==> src/rtl/fpu_pkg.sv <==
// Shared FPU definitions: flag bit positions, fp32 field layout and the
// canonical quiet NaN. Used by the multiplier result stage and its FIFO.
package fpu_pkg;

  localparam int FLAG_W = 5;
  localparam int FLG_NV = 4;
  localparam int FLG_OF = 3;
  localparam int FLG_UF = 2;
  localparam int FLG_NX = 1;
  localparam int FLG_ZR = 0;

  localparam int FP_W   = 32;
  localparam int EXP_W  = 8;
  localparam int FRAC_W = 23;

  localparam int FP_SIGN_BIT = 31;
  localparam int FP_EXP_MSB  = 30;
  localparam int FP_EXP_LSB  = 23;
  localparam int FP_FRAC_MSB = 22;
  localparam int FP_FRAC_LSB = 0;

  localparam logic [FP_W-1:0] CANON_NAN = 32'h7FC0_0000;

  typedef logic [FP_W-1:0] fp32_t;

  // Places sign, exponent and fraction into their fp32 fields unchanged.
  function automatic fp32_t pack_fp32(input logic s,
                                      input logic [EXP_W-1:0] e,
                                      input logic [FRAC_W-1:0] m);
    fp32_t r;
    r = '0;
    r[FP_SIGN_BIT] = s;
    r[FP_EXP_MSB:FP_EXP_LSB] = e;
    r[FP_FRAC_MSB:FP_FRAC_LSB] = m;
    return r;
  endfunction

endpackage

==> src/rtl/fpu_mul_result_stage_if.sv <==
// Result-stage bus: multiplier-side push interface, writeback-side pop
// interface, sticky flag status and occupancy. master = surrounding logic,
// slave = the result stage itself.
interface fpu_mul_result_stage_if #(
  parameter int DEPTH = 2,
  parameter int TAG_W = 4
);
  logic                     in_valid;
  logic                     in_ready;
  logic                     Sz;
  logic [7:0]               Ez;
  logic [22:0]              Mz;
  logic                     invalid_flag;
  logic                     overflow_flag;
  logic                     underflow_flag;
  logic                     inexact_flag;
  logic                     zero_flag;
  logic [TAG_W-1:0]         in_tag;
  logic                     out_valid;
  logic                     out_ready;
  logic [31:0]              out_result;
  logic [4:0]               out_flags;
  logic [TAG_W-1:0]         out_tag;
  logic [4:0]               sticky_flags;
  logic                     flags_clr;
  logic [$clog2(DEPTH):0]   count;

  modport master (
    output in_valid, Sz, Ez, Mz, invalid_flag, overflow_flag, underflow_flag,
           inexact_flag, zero_flag, in_tag, out_ready, flags_clr,
    input  in_ready, out_valid, out_result, out_flags, out_tag, sticky_flags, count
  );

  modport slave (
    input  in_valid, Sz, Ez, Mz, invalid_flag, overflow_flag, underflow_flag,
           inexact_flag, zero_flag, in_tag, out_ready, flags_clr,
    output in_ready, out_valid, out_result, out_flags, out_tag, sticky_flags, count
  );
endinterface

==> src/rtl/fpu_res_fifo.sv <==
// Generic DEPTH x WIDTH register FIFO with wrapping pointers and a separate
// occupancy counter. Push is ignored when full, pop is ignored when empty,
// and there is no bypass from write to read port.
module fpu_res_fifo #(
  parameter int DEPTH = 2,
  parameter int WIDTH = 41
) (
  input  logic                       clk,
  input  logic                       rst_n,
  input  logic                       push,
  input  logic [WIDTH-1:0]           wr_data,
  input  logic                       pop,
  output logic [WIDTH-1:0]           rd_data,
  output logic                       full,
  output logic                       empty,
  output logic [$clog2(DEPTH):0]     count
);
  localparam int AW = $clog2(DEPTH);
  localparam int CW = AW + 1;
  localparam logic [CW-1:0] FULL_CNT = CW'(DEPTH);

  logic [WIDTH-1:0] mem [DEPTH];
  logic [AW-1:0]    wr_ptr;
  logic [AW-1:0]    rd_ptr;
  logic [CW-1:0]    count_q;
  logic             do_push;
  logic             do_pop;

  assign full    = (count_q == FULL_CNT);
  assign empty   = (count_q == '0);
  assign do_push = push & ~full;
  assign do_pop  = pop & ~empty;
  assign rd_data = mem[rd_ptr];
  assign count   = count_q;

  // Storage array is written on accepted pushes only and needs no reset.
  always_ff @(posedge clk) begin
    if (do_push) begin
      mem[wr_ptr] <= wr_data;
    end
  end

  // Pointers wrap naturally at DEPTH; count moves only when exactly one side fires.
  always_ff @(posedge clk or negedge rst_n) begin
    if (!rst_n) begin
      wr_ptr  <= '0;
      rd_ptr  <= '0;
      count_q <= '0;
    end else begin
      if (do_push) begin
        wr_ptr <= wr_ptr + 1'b1;
      end
      if (do_pop) begin
        rd_ptr <= rd_ptr + 1'b1;
      end
      case ({do_push, do_pop})
        2'b10:   count_q <= count_q + 1'b1;
        2'b01:   count_q <= count_q - 1'b1;
        default: count_q <= count_q;
      endcase
    end
  end
endmodule

==> src/rtl/fpu_mul_result_stage.sv <==
// Multiplier result stage: packs Top_Mul outputs into an fp32 word, queues
// them with their flags and destination tag, and keeps sticky exception
// flags for retired results.
// Optional macro FPU_CANON_NAN_EN: results pushed with the invalid flag set
// are stored as the canonical quiet NaN instead of the raw Sz/Ez/Mz.
module fpu_mul_result_stage
  import fpu_pkg::*;
#(
  parameter int DEPTH = 2,
  parameter int TAG_W = 4
) (
  input  logic                  clk,
  input  logic                  rst_n,
  fpu_mul_result_stage_if.slave bus
);
  localparam int ENTRY_W = FP_W + FLAG_W + TAG_W;
  localparam int CNT_W   = $clog2(DEPTH) + 1;

  logic [FLAG_W-1:0]  in_flags;
  fp32_t              in_word;
  logic [ENTRY_W-1:0] wr_entry;
  logic [ENTRY_W-1:0] rd_entry;
  logic               push;
  logic               pop;
  logic               full;
  logic               empty;
  logic [CNT_W-1:0]   fifo_count;
  logic [FLAG_W-1:0]  head_flags;
  logic [FLAG_W-1:0]  sticky_q;

  // Gather the individual exception flags into the stored flag vector.
  always_comb begin
    in_flags         = '0;
    in_flags[FLG_NV] = bus.invalid_flag;
    in_flags[FLG_OF] = bus.overflow_flag;
    in_flags[FLG_UF] = bus.underflow_flag;
    in_flags[FLG_NX] = bus.inexact_flag;
    in_flags[FLG_ZR] = bus.zero_flag;
  end

  // Pack the result word, optionally replacing invalid results by the canonical NaN.
  always_comb begin
    in_word = pack_fp32(bus.Sz, bus.Ez, bus.Mz);
`ifdef FPU_CANON_NAN_EN
    if (bus.invalid_flag) begin
      in_word = CANON_NAN;
    end
`endif
  end

  assign wr_entry = {in_word, in_flags, bus.in_tag};
  assign push     = bus.in_valid & ~full;
  assign pop      = bus.out_ready & ~empty;

  fpu_res_fifo #(
    .DEPTH (DEPTH),
    .WIDTH (ENTRY_W)
  ) u_fifo (
    .clk     (clk),
    .rst_n   (rst_n),
    .push    (push),
    .wr_data (wr_entry),
    .pop     (pop),
    .rd_data (rd_entry),
    .full    (full),
    .empty   (empty),
    .count   (fifo_count)
  );

  assign head_flags = rd_entry[TAG_W +: FLAG_W];

  assign bus.in_ready     = ~full;
  assign bus.out_valid    = ~empty;
  assign bus.out_result   = empty ? '0 : rd_entry[ENTRY_W-1 -: FP_W];
  assign bus.out_flags    = empty ? '0 : head_flags;
  assign bus.out_tag      = empty ? '0 : rd_entry[TAG_W-1:0];
  assign bus.count        = fifo_count;
  assign bus.sticky_flags = sticky_q;

  // Accumulate flags of retired results; a clear in the same cycle as a pop acts first.
  always_ff @(posedge clk or negedge rst_n) begin
    if (!rst_n) begin
      sticky_q <= '0;
    end else if (pop) begin
      sticky_q <= (bus.flags_clr ? '0 : sticky_q) | head_flags;
    end else if (bus.flags_clr) begin
      sticky_q <= '0;
    end
  end
endmodule

==> src/flat_wrapper.sv <==
// flat-port wrapper written by rule: the top's interface ports become plain ports
module fpu_mul_result_stage_flat import fpu_pkg::*;
#(
  parameter int DEPTH = 2,
  parameter int TAG_W = 4
)
  (clk, rst_n, bus_in_valid, bus_Sz, bus_Ez, bus_Mz, bus_invalid_flag, bus_overflow_flag, bus_underflow_flag, bus_inexact_flag, bus_zero_flag, bus_in_tag, bus_out_ready, bus_flags_clr, bus_in_ready, bus_out_valid, bus_out_result, bus_out_flags, bus_out_tag, bus_sticky_flags, bus_count);
  fpu_mul_result_stage_if #(.DEPTH(DEPTH), .TAG_W(TAG_W)) bus_i ();
  input  logic clk;
  input  logic rst_n;
  input wire logic [$bits(bus_i.in_valid)-1:0] bus_in_valid;
  input wire logic [$bits(bus_i.Sz)-1:0] bus_Sz;
  input wire logic [$bits(bus_i.Ez)-1:0] bus_Ez;
  input wire logic [$bits(bus_i.Mz)-1:0] bus_Mz;
  input wire logic [$bits(bus_i.invalid_flag)-1:0] bus_invalid_flag;
  input wire logic [$bits(bus_i.overflow_flag)-1:0] bus_overflow_flag;
  input wire logic [$bits(bus_i.underflow_flag)-1:0] bus_underflow_flag;
  input wire logic [$bits(bus_i.inexact_flag)-1:0] bus_inexact_flag;
  input wire logic [$bits(bus_i.zero_flag)-1:0] bus_zero_flag;
  input wire logic [$bits(bus_i.in_tag)-1:0] bus_in_tag;
  input wire logic [$bits(bus_i.out_ready)-1:0] bus_out_ready;
  input wire logic [$bits(bus_i.flags_clr)-1:0] bus_flags_clr;
  output wire logic [$bits(bus_i.in_ready)-1:0] bus_in_ready;
  output wire logic [$bits(bus_i.out_valid)-1:0] bus_out_valid;
  output wire logic [$bits(bus_i.out_result)-1:0] bus_out_result;
  output wire logic [$bits(bus_i.out_flags)-1:0] bus_out_flags;
  output wire logic [$bits(bus_i.out_tag)-1:0] bus_out_tag;
  output wire logic [$bits(bus_i.sticky_flags)-1:0] bus_sticky_flags;
  output wire logic [$bits(bus_i.count)-1:0] bus_count;
  assign bus_i.in_valid = bus_in_valid;
  assign bus_i.Sz = bus_Sz;
  assign bus_i.Ez = bus_Ez;
  assign bus_i.Mz = bus_Mz;
  assign bus_i.invalid_flag = bus_invalid_flag;
  assign bus_i.overflow_flag = bus_overflow_flag;
  assign bus_i.underflow_flag = bus_underflow_flag;
  assign bus_i.inexact_flag = bus_inexact_flag;
  assign bus_i.zero_flag = bus_zero_flag;
  assign bus_i.in_tag = bus_in_tag;
  assign bus_i.out_ready = bus_out_ready;
  assign bus_i.flags_clr = bus_flags_clr;
  assign bus_in_ready = bus_i.in_ready;
  assign bus_out_valid = bus_i.out_valid;
  assign bus_out_result = bus_i.out_result;
  assign bus_out_flags = bus_i.out_flags;
  assign bus_out_tag = bus_i.out_tag;
  assign bus_sticky_flags = bus_i.sticky_flags;
  assign bus_count = bus_i.count;
  fpu_mul_result_stage #(.DEPTH(DEPTH), .TAG_W(TAG_W)) u_core (.clk(clk), .rst_n(rst_n), .bus(bus_i));
endmodule
==> config.mk <==
export PLATFORM = ihp-sg13g2
export DESIGN_NAME = fpu_mul_result_stage_flat
export DESIGN_NICKNAME = d
export VERILOG_FILES = /design/src/rtl/fpu_pkg.sv /design/src/rtl/fpu_mul_result_stage_if.sv /design/src/rtl/fpu_res_fifo.sv /design/src/rtl/fpu_mul_result_stage.sv /design/src/flat_wrapper.sv
export SDC_FILE = /design/constraint.sdc
export NUM_CORES = 1
export LEC_CHECK = 0
export BUFFER_PORTS_ARGS = -buffer_cell sg13g2_buf_2
export CORE_MARGIN = 30
export CORE_UTILIZATION = 45
export CTS_CLUSTER_SIZE = 7
export DETAILED_ROUTE_END_ITERATION = 16
export GPL_TIMING_DRIVEN = 0
export PLACE_DENSITY = 0.69
export SLEW_MARGIN = 20
export SYNTH_ARGS = -nofsm -noshare
export SYNTH_HDL_FRONTEND = slang
export SYNTH_SLANG_ARGS = --single-unit
==> constraint.sdc <==
create_clock -name clk -period 1.6 [get_ports clk]
set_clock_uncertainty 0.15 [all_clocks]
set_input_delay 0.08 -clock clk [delete_from_list [all_inputs] [get_ports clk]]
set_output_delay 0.08 -clock clk [all_outputs]
set_load 0.01 [all_outputs]
## Yosys cells after proc, flatten, opt, wreduce, memory -nomap -nowiden

Memories as Yosys holds them, arrays and structs flattened.
Index checks and enable logic that the tools add are counted.

| word-level totals | value |
|---|---|
| register bits after elaboration | 9 |
| memories kept | 1 |
| output and inout bits | 50 |
| bits of input ports | 46 |
| memory bits (writable) | 82 |
| logic and storage cells | 29 |

Memories:

| name | words | bits a word | read ports | clocked after Yosys merged registers in | wr ports | line | RTL |
|---|---|---|---|---|---|---|---|
| u_core.u_fifo.mem | 2 | 41 | 1 | 0 | 1 | fpu_res_fifo.sv:22 | `logic [WIDTH-1:0] mem [DEPTH];` |

| operators by class | value |
|---|---|
| bitwise gates (word level) | 7 |
| eq/ne operators | 3 |
| multiplexer cells | 8 |
| reduce and logical (&&, ||, !) cells | 2 |
| add/sub/neg operators | 4 |

Operators with widths:

| kind | count |
|---|---|
| $mux 32 | 1 |
| $mux 5 | 3 |
| $or 5x5->5 | 1 |
| $and 1x1->1 | 4 |
| $eq 2x2->1 const B | 2 |
| $mux 4 | 1 |
| $pmux 2 s2 | 1 |
| $add 1x1->1 const B | 2 |
| $add 2x1->2 const B | 1 |
| $eq 2x1->1 const B | 1 |
| $logic_not 2->1 | 1 |
| $mux 1 | 2 |
| $not 1->1 | 2 |
| $reduce_bool 2->1 | 1 |
| $sub 2x1->2 const B | 1 |

## Logic depth before layout (Yosys ltp)

Gate-level depths: netlist (run 1).

| logic depth | value |
|---|---|
| word-level depth | 6 |
| mapped depth | 6 |

## Hierarchy

A second synthesis (run 1) with hierarchy kept.

| unflattened totals | value |
|---|---|
| cells, all modules | 308 |
| area total of the unflattened synthesis | 7693.1 um^2 |

Modules (own cells, without submodules):

| module | sequential area each (um^2) | cells an instance | times used | area an instance (um^2) |
|---|---|---|---|---|
| fpu_res_fifo | 4213.0 | 243 | 1 | 6874.8 |
| fpu_mul_result_stage | 244.9 | 65 | 1 | 818.3 |

## Least setup slack after synthesis (run 1)

No wires, ideal clock.

| timing path | value |
|---|---|
| kind | register to register |
| start point | register u_core.u_fifo.count_q[1], in the netlist u_core.u_fifo.count[1] |
| end point | memory u_core.u_fifo.mem[0][0] |
| period minus slack after synthesis | 1141 ps |
| stages on the path, launching flop included | 5 |
| setup slack | 459 ps |
| arrival | 869 ps |
| cells stage by stage | dfrbpq_1 nor2b_2 nor3_2 buf_8 mux2_1 |

| between the ends | value |
|---|---|
| cells in the longest elaborated chain, start to end | 6 |

Ends and longest elaborated chain:

| element | line | RTL |
|---|---|---|
| start: declaration | fpu_res_fifo.sv:25 | `logic [CW-1:0] count_q;` |
| start signal: assignment | fpu_res_fifo.sv:57 | `2'b10: count_q <= count_q + 1'b1;` |
| start signal: assignment | fpu_res_fifo.sv:58 | `2'b01: count_q <= count_q - 1'b1;` |
| start signal: assignment | fpu_res_fifo.sv:59 | `default: count_q <= count_q;` |
| $eq 2x2->1 (*) | fpu_res_fifo.sv:29 | `assign full = (count_q == FULL_CNT);` |
| $not 1->1 (*) | fpu_res_fifo.sv:31, fpu_mul_result_stage.sv:52 |  |
| $and 1x1->1 | fpu_mul_result_stage.sv:52 | `assign push = bus.in_valid & ~full;` |
| $and 1x1->1 (*) | fpu_res_fifo.sv:31 | `assign do_push = push & ~full;` |
| $mux 1 (*) | fpu_res_fifo.sv:38 | `if (do_push) begin` |
| $mux 1 (implied by the code) (*) | fpu_res_fifo.sv:39 | `mem[wr_ptr] <= wr_data;` |
| end: declaration | fpu_res_fifo.sv:22 |  |

Mark *: on every way between the ends. The rest lies on a longest branch, timed or not.

## Worst setup path after layout (run 1)

| timing path | value |
|---|---|
| start point | register u_core.u_fifo.count_q[1], in the netlist u_core.u_fifo.count[1] |
| end point | output port bus_out_result[31] |

| between the ends | value |
|---|---|
| cells in the longest elaborated chain, start to end | 2 |

Ends and longest elaborated chain:

| element | line | RTL |
|---|---|---|
| $logic_not 2->1 | fpu_res_fifo.sv:30 | `assign empty = (count_q == '0);` |
| $mux 32 | fpu_mul_result_stage.sv:74 | `assign bus.out_result = empty ? '0 : rd_entry[ENTRY_W-1 -: FP_W];` |
| end: declaration | flat_wrapper.sv:25 | `output wire logic [$bits(bus_i.out_result)-1:0] bus_out_result;` |

No other way between the ends.

==> reports/results.tsv, run 1 <==
metric	value	unit
pre_cts_ws	42.16	ps
rsz0062_at_grt	false	
wl_metal4	120	µm
yosysUniqueCellTypes	20	
h-tree-depth	4	
critPathLaunchType	register	
power_density	909.8	nW/µm²
worstSetupEndpointType	output pin	
routed-wl-metal3	7.395	mm
ant_nets	0	
clk_path_buf_depth	2	
yosysTopAreaCellShare	58.79	%
clkTransAtPathRegs	40	ps
grt-ovfl-total	0	
violations	fanout limit	
cp_cell_sequence	nor2_2, buf_8, buf_1, buf_2, a21oi_1, buf_2	
path_depth	6	
final.setup.tns	0	ps
hpwl	12.55	mm
finalHoldViolations	0	
vias	3182	
antenna_found_initial	0	
postSynthCellCount	350	
wl	16.44	mm
coreArea	16590	µm²
die_h	189.8	µm
worst-path-max-fanout	8	
required	1370	ps
via_per_inst	5.132	
gp_congestion	0.5580	
setup-violations-final	0	
grt_pass1_vias	3461	
drive_gt1_share	22.74	%
fin_crit_sh	92.78	%
cts-root-buf	buf_4	
cp_common_cell	buf_2	
cts_tree	built	
ys_top_cells_by_area	dfrbpq_1 (59%), mux2_1 (20%), a21oi_1 (5.3%)	
cp_top_family	buffers and inverters	
first_pass_iters	4	
leakage	462.8	nW
finalCriticalPeriod	1484	ps
grt.total_usage	6.240	%
max_stage_delay	260	ps
synth_area_per_cell	21.66	µm²
worstMarginPinSlew	265.0	ps
power	9.556	mW
grt_first_pass_wirelength	24.68	mm
path_buf_inv	4	
ys_seq_elements	91	
peakVddDrop	12040	µV
drt_iter0_drc	124	
worst_slack	115.5	ps
drv_slew	0	
timing.fmax	673.6	MHz
drv_fanout	1	
slew_headroom	89.43	%
n_fill_cell	825	
area_growth	38.53	%
cts_buffers	17	
nWellTaps	0	
critical-path-slowest-cell	dfrbpq_1	
ys_seq_area_share	58.79	%
grt_start_max_net_pins	17	
r2r.worst_path.cells	7	
synth_area_leader_cell	dfrbpq_1	
clk_latency	330	ps
synthFlopType	dfrbpq_1	
highest_layer	Metal4	
die_area	36030	µm²
wl_metal2	8.924	mm
start_util	45.69	%
cp.arrival	1250	ps
cts.sinks	91	
rows	34	
boundaryPins	96	
numPortBuffers	95	
yosys_warnings	1	
hold_class	input pin to asynchronous set/reset pin	
diodes	0	
die_w	189.8	µm
crit_type	register to output pin	
drc	0	
status	finished, violations left	
wl_per_cell	26.52	µm
synth_area	7582	µm²
maxCapViolCount	0	
finalNetCount	663	
## cell type report
class | count | area (µm²) | share of cell area (%)
inverter | 3 | 18.14 | 0.1727
buffer | 22 | 299.4 | 2.850
timing repair buffer | 167 | 1907 | 18.16
sequential | 91 | 4460 | 42.46
tie | 82 | 595.1 | 5.666
clock buffer | 17 | 391.9 | 3.731
clock inverter | 5 | 27.22 | 0.2591
multi-input combinational | 233 | 2805 | 26.71
## worst register-to-register path, stage delays in order, from the launching register on
cell,delay [ps]
dfrbpq_1,240
nor2b_2,140
inv_2,40
and3_1,120
buf_4,120
buf_8,90
buf_1,230
mux2_1,220
## metrics by stage
step	instance area [µm²]	std cells	hold WS, ps	utilization, %
2_1_floorplan	8170	431	11.44	-
3_3_place_gp	9032	526	110.2	54.43
3_5_place_dp	9192	548	97.41	55.39
4_1_cts	10430	619	110.1	62.84
5_1_grt	10500	620	96.41	63.30
6_report	10500	620	125.9	63.30
## report_power, final
group          internal [mW]  switching (mW)  total [mW]
sequential              4.62           0.382        5.00
combinational           1.81            1.42        3.23
clock                  0.763           0.564        1.33
## synthesized netlist by cell type (2+ instances only)
| cell type | number |
|---|---|
| buf_1 | 13 |
| nor2b_1 | 6 |
| dfrbpq_1 | 91 |
| buf_8 | 8 |
| mux2_1 | 82 |
| nand2b_1 | 42 |
| o21ai_1 | 7 |
| nand2_1 | 38 |
| xnor2_1 | 2 |
| inv_1 | 2 |
| nor2_1 | 7 |
| a21oi_1 | 44 |
## worst paths after layout
check / startpoint / endpoint / slack [ps]
setup / recovery: u_core.u_fifo.count[1] / bus_out_result[31] / 120
hold / removal: rst_n / u_core.bus.sticky_flags[4] / 130
setup reg to reg: u_core.u_fifo.count[1] / u_core.u_fifo.mem[1][24] / 130
hold reg to reg: u_core.bus.sticky_flags[0] / u_core.bus.sticky_flags[0] / 140
max in group asynchronous: rst_n / u_core.u_fifo.rd_ptr / 900
min in group clk: u_core.bus.sticky_flags[0] / u_core.bus.sticky_flags[0] / 140
## logic make-up (layout without fill, tap and decap cells)
kind of cell | Yosys count | in the layout | synth area share (%)
other cells | 1 | 82 | 0.09572
mux | 82 | 82 | 19.62
buf+inv | 25 | 214 | 4.164
simple gates | 98 | 98 | 10.84
compound gates | 51 | 51 | 6.102
flops | 91 | 91 | 58.79
xor+xnor | 2 | 2 | 0.3829
## flip-flops by register name, summed over array words and instances, names as in the netlist
name / flops
u_core.u_fifo.count: 2
u_core.u_fifo.rd_ptr: 1
u_core.u_fifo.wr_ptr: 1
u_core.bus.sticky_flags: 5
u_core.u_fifo.mem: 82
## layout by cell type (no fill, tap or decap), drive strengths merged
master and instances:
dfrbpq 91, and3 1, nor2 7, dlygate4sd3 46, buf 160, nor2b 7
and2 1, a21oi 44, xnor2 2, nand2b 42, nand3 1, inv 8
nand2 38, o21ai 7, tiehi 82, nor3 1, mux2 82
## per-layer routing
layer,vias to the layer above,global-route usage [%]
Metal1,1717,-
Metal2,1435,15.49
Metal3,30,10.05
Metal4,0,0
Metal5,-,0
## repair_timing
| action | 4_1_cts | 5_1_grt |
|---|---|---|
| setup buffers | 3 | 1 |
| hold endpoints to repair | 94 | 0 |
| endpoints found under the setup margin | 37 | 69 |
| pin swaps | 1 | 1 |
| hold buffers | 46 | 0 |
| gates resized for setup | 10 | 13 |
| cloned | 0 | 0 |
Power figures use the tool's default switching activity.
==> run 2, diff against run 1 <==
--- a/config.mk
+++ b/config.mk
@@ -15,4 +15,5 @@
 export SLEW_MARGIN = 20
 export SYNTH_ARGS = -nofsm -noshare
 export SYNTH_HDL_FRONTEND = slang
+export SYNTH_HIERARCHICAL = 1
 export SYNTH_SLANG_ARGS = --single-unit
==> reports/results.tsv, run 2 <==
metric	value	unit	change
status	finished, violations left		
violations	fanout limit		
drt_iter0_drc	62		-50%
r2r_end	u_core/u_fifo/mem[0][10]		
die_area	36390	µm²	+1.0%
pre_cts_ws	-389.4	ps	-431.5 ps
drv_fanout	1		unchanged
path_buf_inv	4		unchanged
yosysUniqueCellTypes	19		-5.0%
peakVddDrop	10090	µV	-16%
wl	15.77	mm	-4.1%
synth_xor_area_share	0.1887	%	-0.19 points
cts_tree	built		
required	1670	ps	+300 ps
worstMarginPinSlew	230.9	ps	-34.11 ps
h-tree-depth	4		unchanged
crit_type	register to register		
slew_headroom	90.79	%	+1.4 points
postSynthCellCount	308		-12%
boundaryPins	96		unchanged
leakage	470.7	nW	+1.7%
maxCapViolCount	0		unchanged
ys_seq_area_share	57.95	%	-0.85 points
ys_seq_elements	91		unchanged
numPortBuffers	95		unchanged
worst_slack	85.52	ps	-29.99 ps
power_density	983.1	nW/µm²	+8.1%
rows	34		unchanged
largest_reg_flops	82		unchanged
yosysMostFrequentCell	mux2_1		
grt.total_usage	5.957	%	-0.28 points
wl_per_cell	27.53	µm	+3.8%
clkTransAtPathRegs	30	ps	about the same
die_h	190.8	µm	+0.50%
clk_latency	330	ps	about the same
drc	0		unchanged
hold_class	input pin to asynchronous set/reset pin		
fin_cells	573		-7.6%
regArea	4462	µm²	about the same
clk_path_buf_depth	2		unchanged
ant_nets	0		unchanged
vias	2760		-13%
grt_pass1_vias	3261		-5.8%
timing.fmax	660.3	MHz	-2.0%
cp_top_family	buffers and inverters		
gp_congestion	0.5518		-1.1%
yosys-top-cells-count	mux2_1 (121), dfrbpq_1 (91), nor2b_1 (48), buf_8 (9)		
max_stage_delay	230	ps	-30 ps
r2r.worst_path.cells	8		+1
wl_metal4	6	µm	-95%
wl_metal2	8.498	mm	-4.8%
setup-violations-final	0		unchanged
yosys_warnings	5		+4
path_depth	8		+2
synth_area_per_cell	24.98	µm²	+15%
synth_area	7693	µm²	+1.5%
worstSetupEndpointType	register		
first_pass_iters	4		unchanged
final_area	10550	µm²	+0.45%
nWellTaps	0		unchanged
final_cell_mix	mux2_1 (121), buf_2 (111), dfrbpq_1 (89)		
hpwl	12.53	mm	-0.17%
grt_first_pass_wirelength	23.78	mm	-3.6%
placed_cells	502		-8.4%
cp.arrival	1580	ps	+330 ps
cp_cell_sequence	nor2b_2, nor2b_2, inv_2, nor3_2, buf_8, buf_8, buf_2, mux2_1		
synth_mux_area_share	29.06	%	+9.4 points
via_per_inst	4.817		-6.1%
worst-path-max-fanout	8		unchanged
start_util	46.02	%	+0.32 points
finalHoldViolations	0		unchanged
finalNetCount	616		-7.1%
multiInputGateArea	2925	µm²	+4.3%
critPathLaunchType	register		
ys_top_cells_by_area	dfrbpq_1 (58%), mux2_1 (29%), nor2b_1 (5.7%)		
final_common_cell	mux2_1		
place_area	9273	µm²	+0.89%
coreArea	16720	µm²	+0.74%
yosysTopAreaCellShare	57.95	%	-0.85 points
grt-ovfl-total	0		unchanged
grt_start_max_net_pins	17		unchanged
cts_buffers	17		unchanged
drive_gt1_share	26.53	%	+3.8 points
cts.sinks	91		unchanged
r2r_start	u_core/u_fifo/count[1]		
rsz0062_at_grt	false		
synth-simple-area-share	7.075	%	-3.8 points
regToRegSetupSlack	90	ps	-40 ps
n_fill_cell	822		-0.36%
synthFlopType	dfrbpq_1		
drv_slew	0		unchanged
area_growth	37.15	%	
power	10.37	mW	+8.5%
diodes	0		unchanged
antenna_found_initial	0		unchanged
synth_comb_area_leader	multiplexers		
largest-register	u_core/u_fifo/mem		
die_w	190.8	µm	+0.50%
fin_crit_sh	94.65	%	+1.9 points
routed-wl-metal3	7.266	mm	-1.7%
critical-path-slowest-cell	dfrbpq_1		
finalCriticalPeriod	1514	ps	+29.99 ps
synth_area_leader_cell	dfrbpq_1		
synth_compound_area_share	1.651	%	-4.5 points
cts-root-buf	buf_4		
==> run 2: kinds of logic after synthesis <==
kind of cell           after synthesis
AND/OR/NAND/NOR                     58
buffers and inverters               22
multiplexers                       123
XOR/XNOR                             1
AO/OA/AOI/OAI                       12
other                                1
flip-flops                          91
==> run 2: worst max path at each step <==
stage                          endpoint                   start
5_1_grt         u_core/u_fifo/mem[1][2]  u_core/u_fifo/count[1]
3_5_place_dp   u_core/u_fifo/mem[0][12]  u_core/u_fifo/count[0]
6_report       u_core/u_fifo/mem[0][10]  u_core/u_fifo/count[1]
3_3_place_gp   u_core/u_fifo/mem[0][33]  u_core/u_fifo/count[0]
4_1_cts              bus_out_result[20]    u_core/u_fifo/rd_ptr
2_1_floorplan   u_core/u_fifo/mem[0][0]  u_core/u_fifo/count[1]
==> run 2: area by class of cell <==
type | instances | share of cell area (%)
Timing Repair Buffer | 163 | 17.47
Inverter | 4 | 0.2236
Multi-Input combinational cell | 194 | 27.72
Sequential cell | 91 | 42.29
Tie cell | 82 | 5.641
Clock buffer | 17 | 3.715
Buffer | 17 | 2.683
Clock inverter | 5 | 0.2580
==> run 2: power breakdown <==
part           internal, mW  switching, mW  total (mW)
sequential             4.66          0.404        5.07
combinational          2.48           1.50        3.98
clock                 0.763          0.559        1.32
==> run 2: worst register-to-register path: cells and delay by family (launching register included) <==
kind / cells / stage delay (ps)
buffers and inverters: 4 / 430
and+or+nand+nor: 3 / 400
DFF: 1 / 230
muxes: 1 / 190
==> run 2: timing repair <==
action | in CTS | in global routing
resized for setup | 17 | 5
hold endpoints to repair | 90 | 0
pin swaps | 2 | 0
setup endpoints to repair | 114 | 94
hold buffers | 46 | 0
setup buffers | 4 | 0
==> run 2: routing by layer <==
metal	GRT usage, %	up-vias	share of wire (%)
Metal1	-	1586	-
Metal2	14.40	1170	54
Metal3	9.899	4	46
Metal4	0	0	0.038
Metal5	0	-	0
==> run 2: metrics by stage <==
stage                     setup TNS [ps]  hold slack [ps]  util [%]
after floorplan                        0            27.01         -
after global placement            -773.3            126.5     54.69
after detailed placement          -22080            102.2     55.47
after CTS                              0            102.7     63.03
after global routing                   0            101.6     63.11
final                                  0            127.4     63.11
==> run 3, diff against run 2 <==
--- a/config.mk
+++ b/config.mk
@@ -12,6 +12,7 @@
 export DETAILED_ROUTE_END_ITERATION = 16
 export GPL_TIMING_DRIVEN = 0
 export PLACE_DENSITY = 0.69
+export SETUP_SLACK_MARGIN = 0.3
 export SLEW_MARGIN = 20
 export SYNTH_ARGS = -nofsm -noshare
 export SYNTH_HDL_FRONTEND = slang
==> reports/results.tsv, run 3 (synthesis gave the netlist of run 2 again) <==
metric	value	unit	change
status	finished, violations left		
violations	fanout limit		
worstMarginPinSlew	252.7	ps	+21.84 ps
n_fill_cell	739		-10%
drv_fanout	1		unchanged
maxCapViolCount	0		unchanged
finalNetCount	642		+4.2%
required	1370	ps	-300 ps
wl	16.12	mm	+2.2%
finalHoldViolations	0		unchanged
rsz0062_at_grt	true		
regToRegSetupSlack	320	ps	+230 ps
final.setup.tns	0	ps	unchanged
grt.total_usage	5.911	%	-0.046 points
metal2_usage	14.24	%	-0.16 points
crit_type	register to output pin		
clkTransAtPathRegs	40	ps	about the same
ant_nets	0		unchanged
grt_busiest_layer	Metal2		
grt_pass1_vias	3349		+2.7%
multiInputGateArea	3016	µm²	+3.1%
clk_path_buf_depth	2		unchanged
grt_first_pass_wirelength	23.74	mm	-0.18%
die_area	36390	µm²	unchanged
worst-path-max-fanout	8		unchanged
fin_cells	608		+6.1%
grt-ovfl-total	0		unchanged
via_per_inst	4.847		+0.63%
largest_reg_flops	82		unchanged
cts-root-buf	buf_4		
largest-register	u_core/u_fifo/mem		
start_util	46.02	%	unchanged
fin_crit_sh	83.77	%	-11 points
diodes	0		unchanged
use_metal4	0	%	unchanged
hpwl	12.19	mm	-2.7%
die_w	190.8	µm	unchanged
finalCriticalPeriod	1340	ps	-174.2 ps
grt_start_max_net_pins	17		unchanged
coreArea	16720	µm²	unchanged
critPathLaunchType	register		
vias	2947		+6.8%
rows	34		unchanged
place_area	9282	µm²	about the same
numPortBuffers	95		unchanged
placed_cells	502		unchanged
area_growth	50.87	%	
h-tree-depth	4		unchanged
leakage	432.9	nW	-8.0%
r2r_start	u_core/u_fifo/count[0]		
boundaryPins	96		unchanged
peakVddDrop	13170	µV	+30%
regArea	4462	µm²	unchanged
drive_gt1_share	31.91	%	+5.4 points
timing.fmax	746.1	MHz	+13%
cts_buffers	17		unchanged
first_pass_iters	4		unchanged
r2r_end	u_core/u_fifo/mem[0][20]		
final_area	11610	µm²	+10%
r2r.worst_path.cells	9		+1
nWellTaps	0		unchanged
worstSetupEndpointType	output pin		
drt_iter0_drc	54		-13%
antenna_found_initial	0		unchanged
die_h	190.8	µm	unchanged
fin_util	69.43	%	+6.3 points
drc	0		unchanged
cts_tree	built		
hold_class	input pin to asynchronous set/reset pin		
wl_per_cell	26.51	µm	-3.7%
gp_congestion	0.5204		-5.7%
metal3_usage	9.861	%	-0.038 points
setup-violations-final	0		unchanged
final_cell_mix	mux2_1 (121), buf_2 (103), dfrbpq_1 (89)		
cts.sinks	91		unchanged
clk_latency	330	ps	about the same
cp.arrival	1110	ps	-470 ps
slew_headroom	89.92	%	-0.87 points
power_density	997.7	nW/µm²	+1.5%
final_common_cell	mux2_1		
drv_slew	0		unchanged
==> run 3: cell types whose count changed in the layout (fill, tap and decap cells not counted), sizes merged <==
cell,previous run,this run
buf,151,187
dlygate4sd3,46,45
==> run 3: layout make-up <==
| class | instances | share of cell area (%) |
|---|---|---|
| Buffer | 18 | 3.767 |
| Clock buffer | 26 | 3.939 |
| Clock inverter | 5 | 0.2345 |
| Inverter | 4 | 0.2032 |
| Multi-Input combinational cell | 194 | 25.98 |
| Sequential cell | 91 | 38.44 |
| Tie cell | 82 | 5.127 |
| Timing Repair Buffer | 188 | 22.31 |
==> run 3: repair_timing <==
item / CTS / global route
setup buffers: 18 / 12
resized for setup: 74 / 38
pin swaps: 2 / 2
hold endpoints to repair: 89 / 0
cloned: 0 / 0
hold buffers: 45 / 0
setup endpoints to repair: 128 / 106
==> run 3: worst max-delay path: stages (launching register included) <==
cell and delay, ps:
dfrbpq_1 180, buf_8 100, buf_8 90, buf_16 80, mux2_1 130, nor2b_2 120, buf_8 90
==> run 3: stage by stage <==
step	hold slack (ps)	setup WS (ps)	total power, mW
after floorplan	27.01	268.6	7.617
after global placement	127.0	99.07	8.811
after detailed placement	96.37	-213.1	8.991
after CTS	109.4	242.6	11.21
after global routing	104.4	176.4	12.16
final	131.3	259.7	11.58
==> run 3: report_power, final <==
group | internal (mW) | switching [mW] | total [mW]
Sequential | 4.66 | 0.369 | 5.03
Clock | 0.825 | 0.578 | 1.40
Combinational | 3.41 | 1.73 | 5.15
==> run 3: worst max path at each step <==
stage	from	end	cells past startpoint
2_1_floorplan	u_core/u_fifo/count[1]	u_core/u_fifo/mem[0][0]	6
3_5_place_dp	u_core/u_fifo/count[1]	u_core/u_fifo/mem[0][1]	7
6_report	u_core/u_fifo/rd_ptr	bus_out_result[30]	6
4_1_cts	u_core/u_fifo/rd_ptr	bus_out_flags[2]	6
3_3_place_gp	u_core/u_fifo/count[1]	u_core/u_fifo/mem[0][38]	6
5_1_grt	u_core/u_fifo/rd_ptr	bus_out_result[30]	6
==> run 3: per-layer routing <==
metal	routed length (µm)	up-vias
Metal1	-	1649
Metal2	8924	1281
Metal3	7129	17
Metal4	63	0
Metal5	0	-
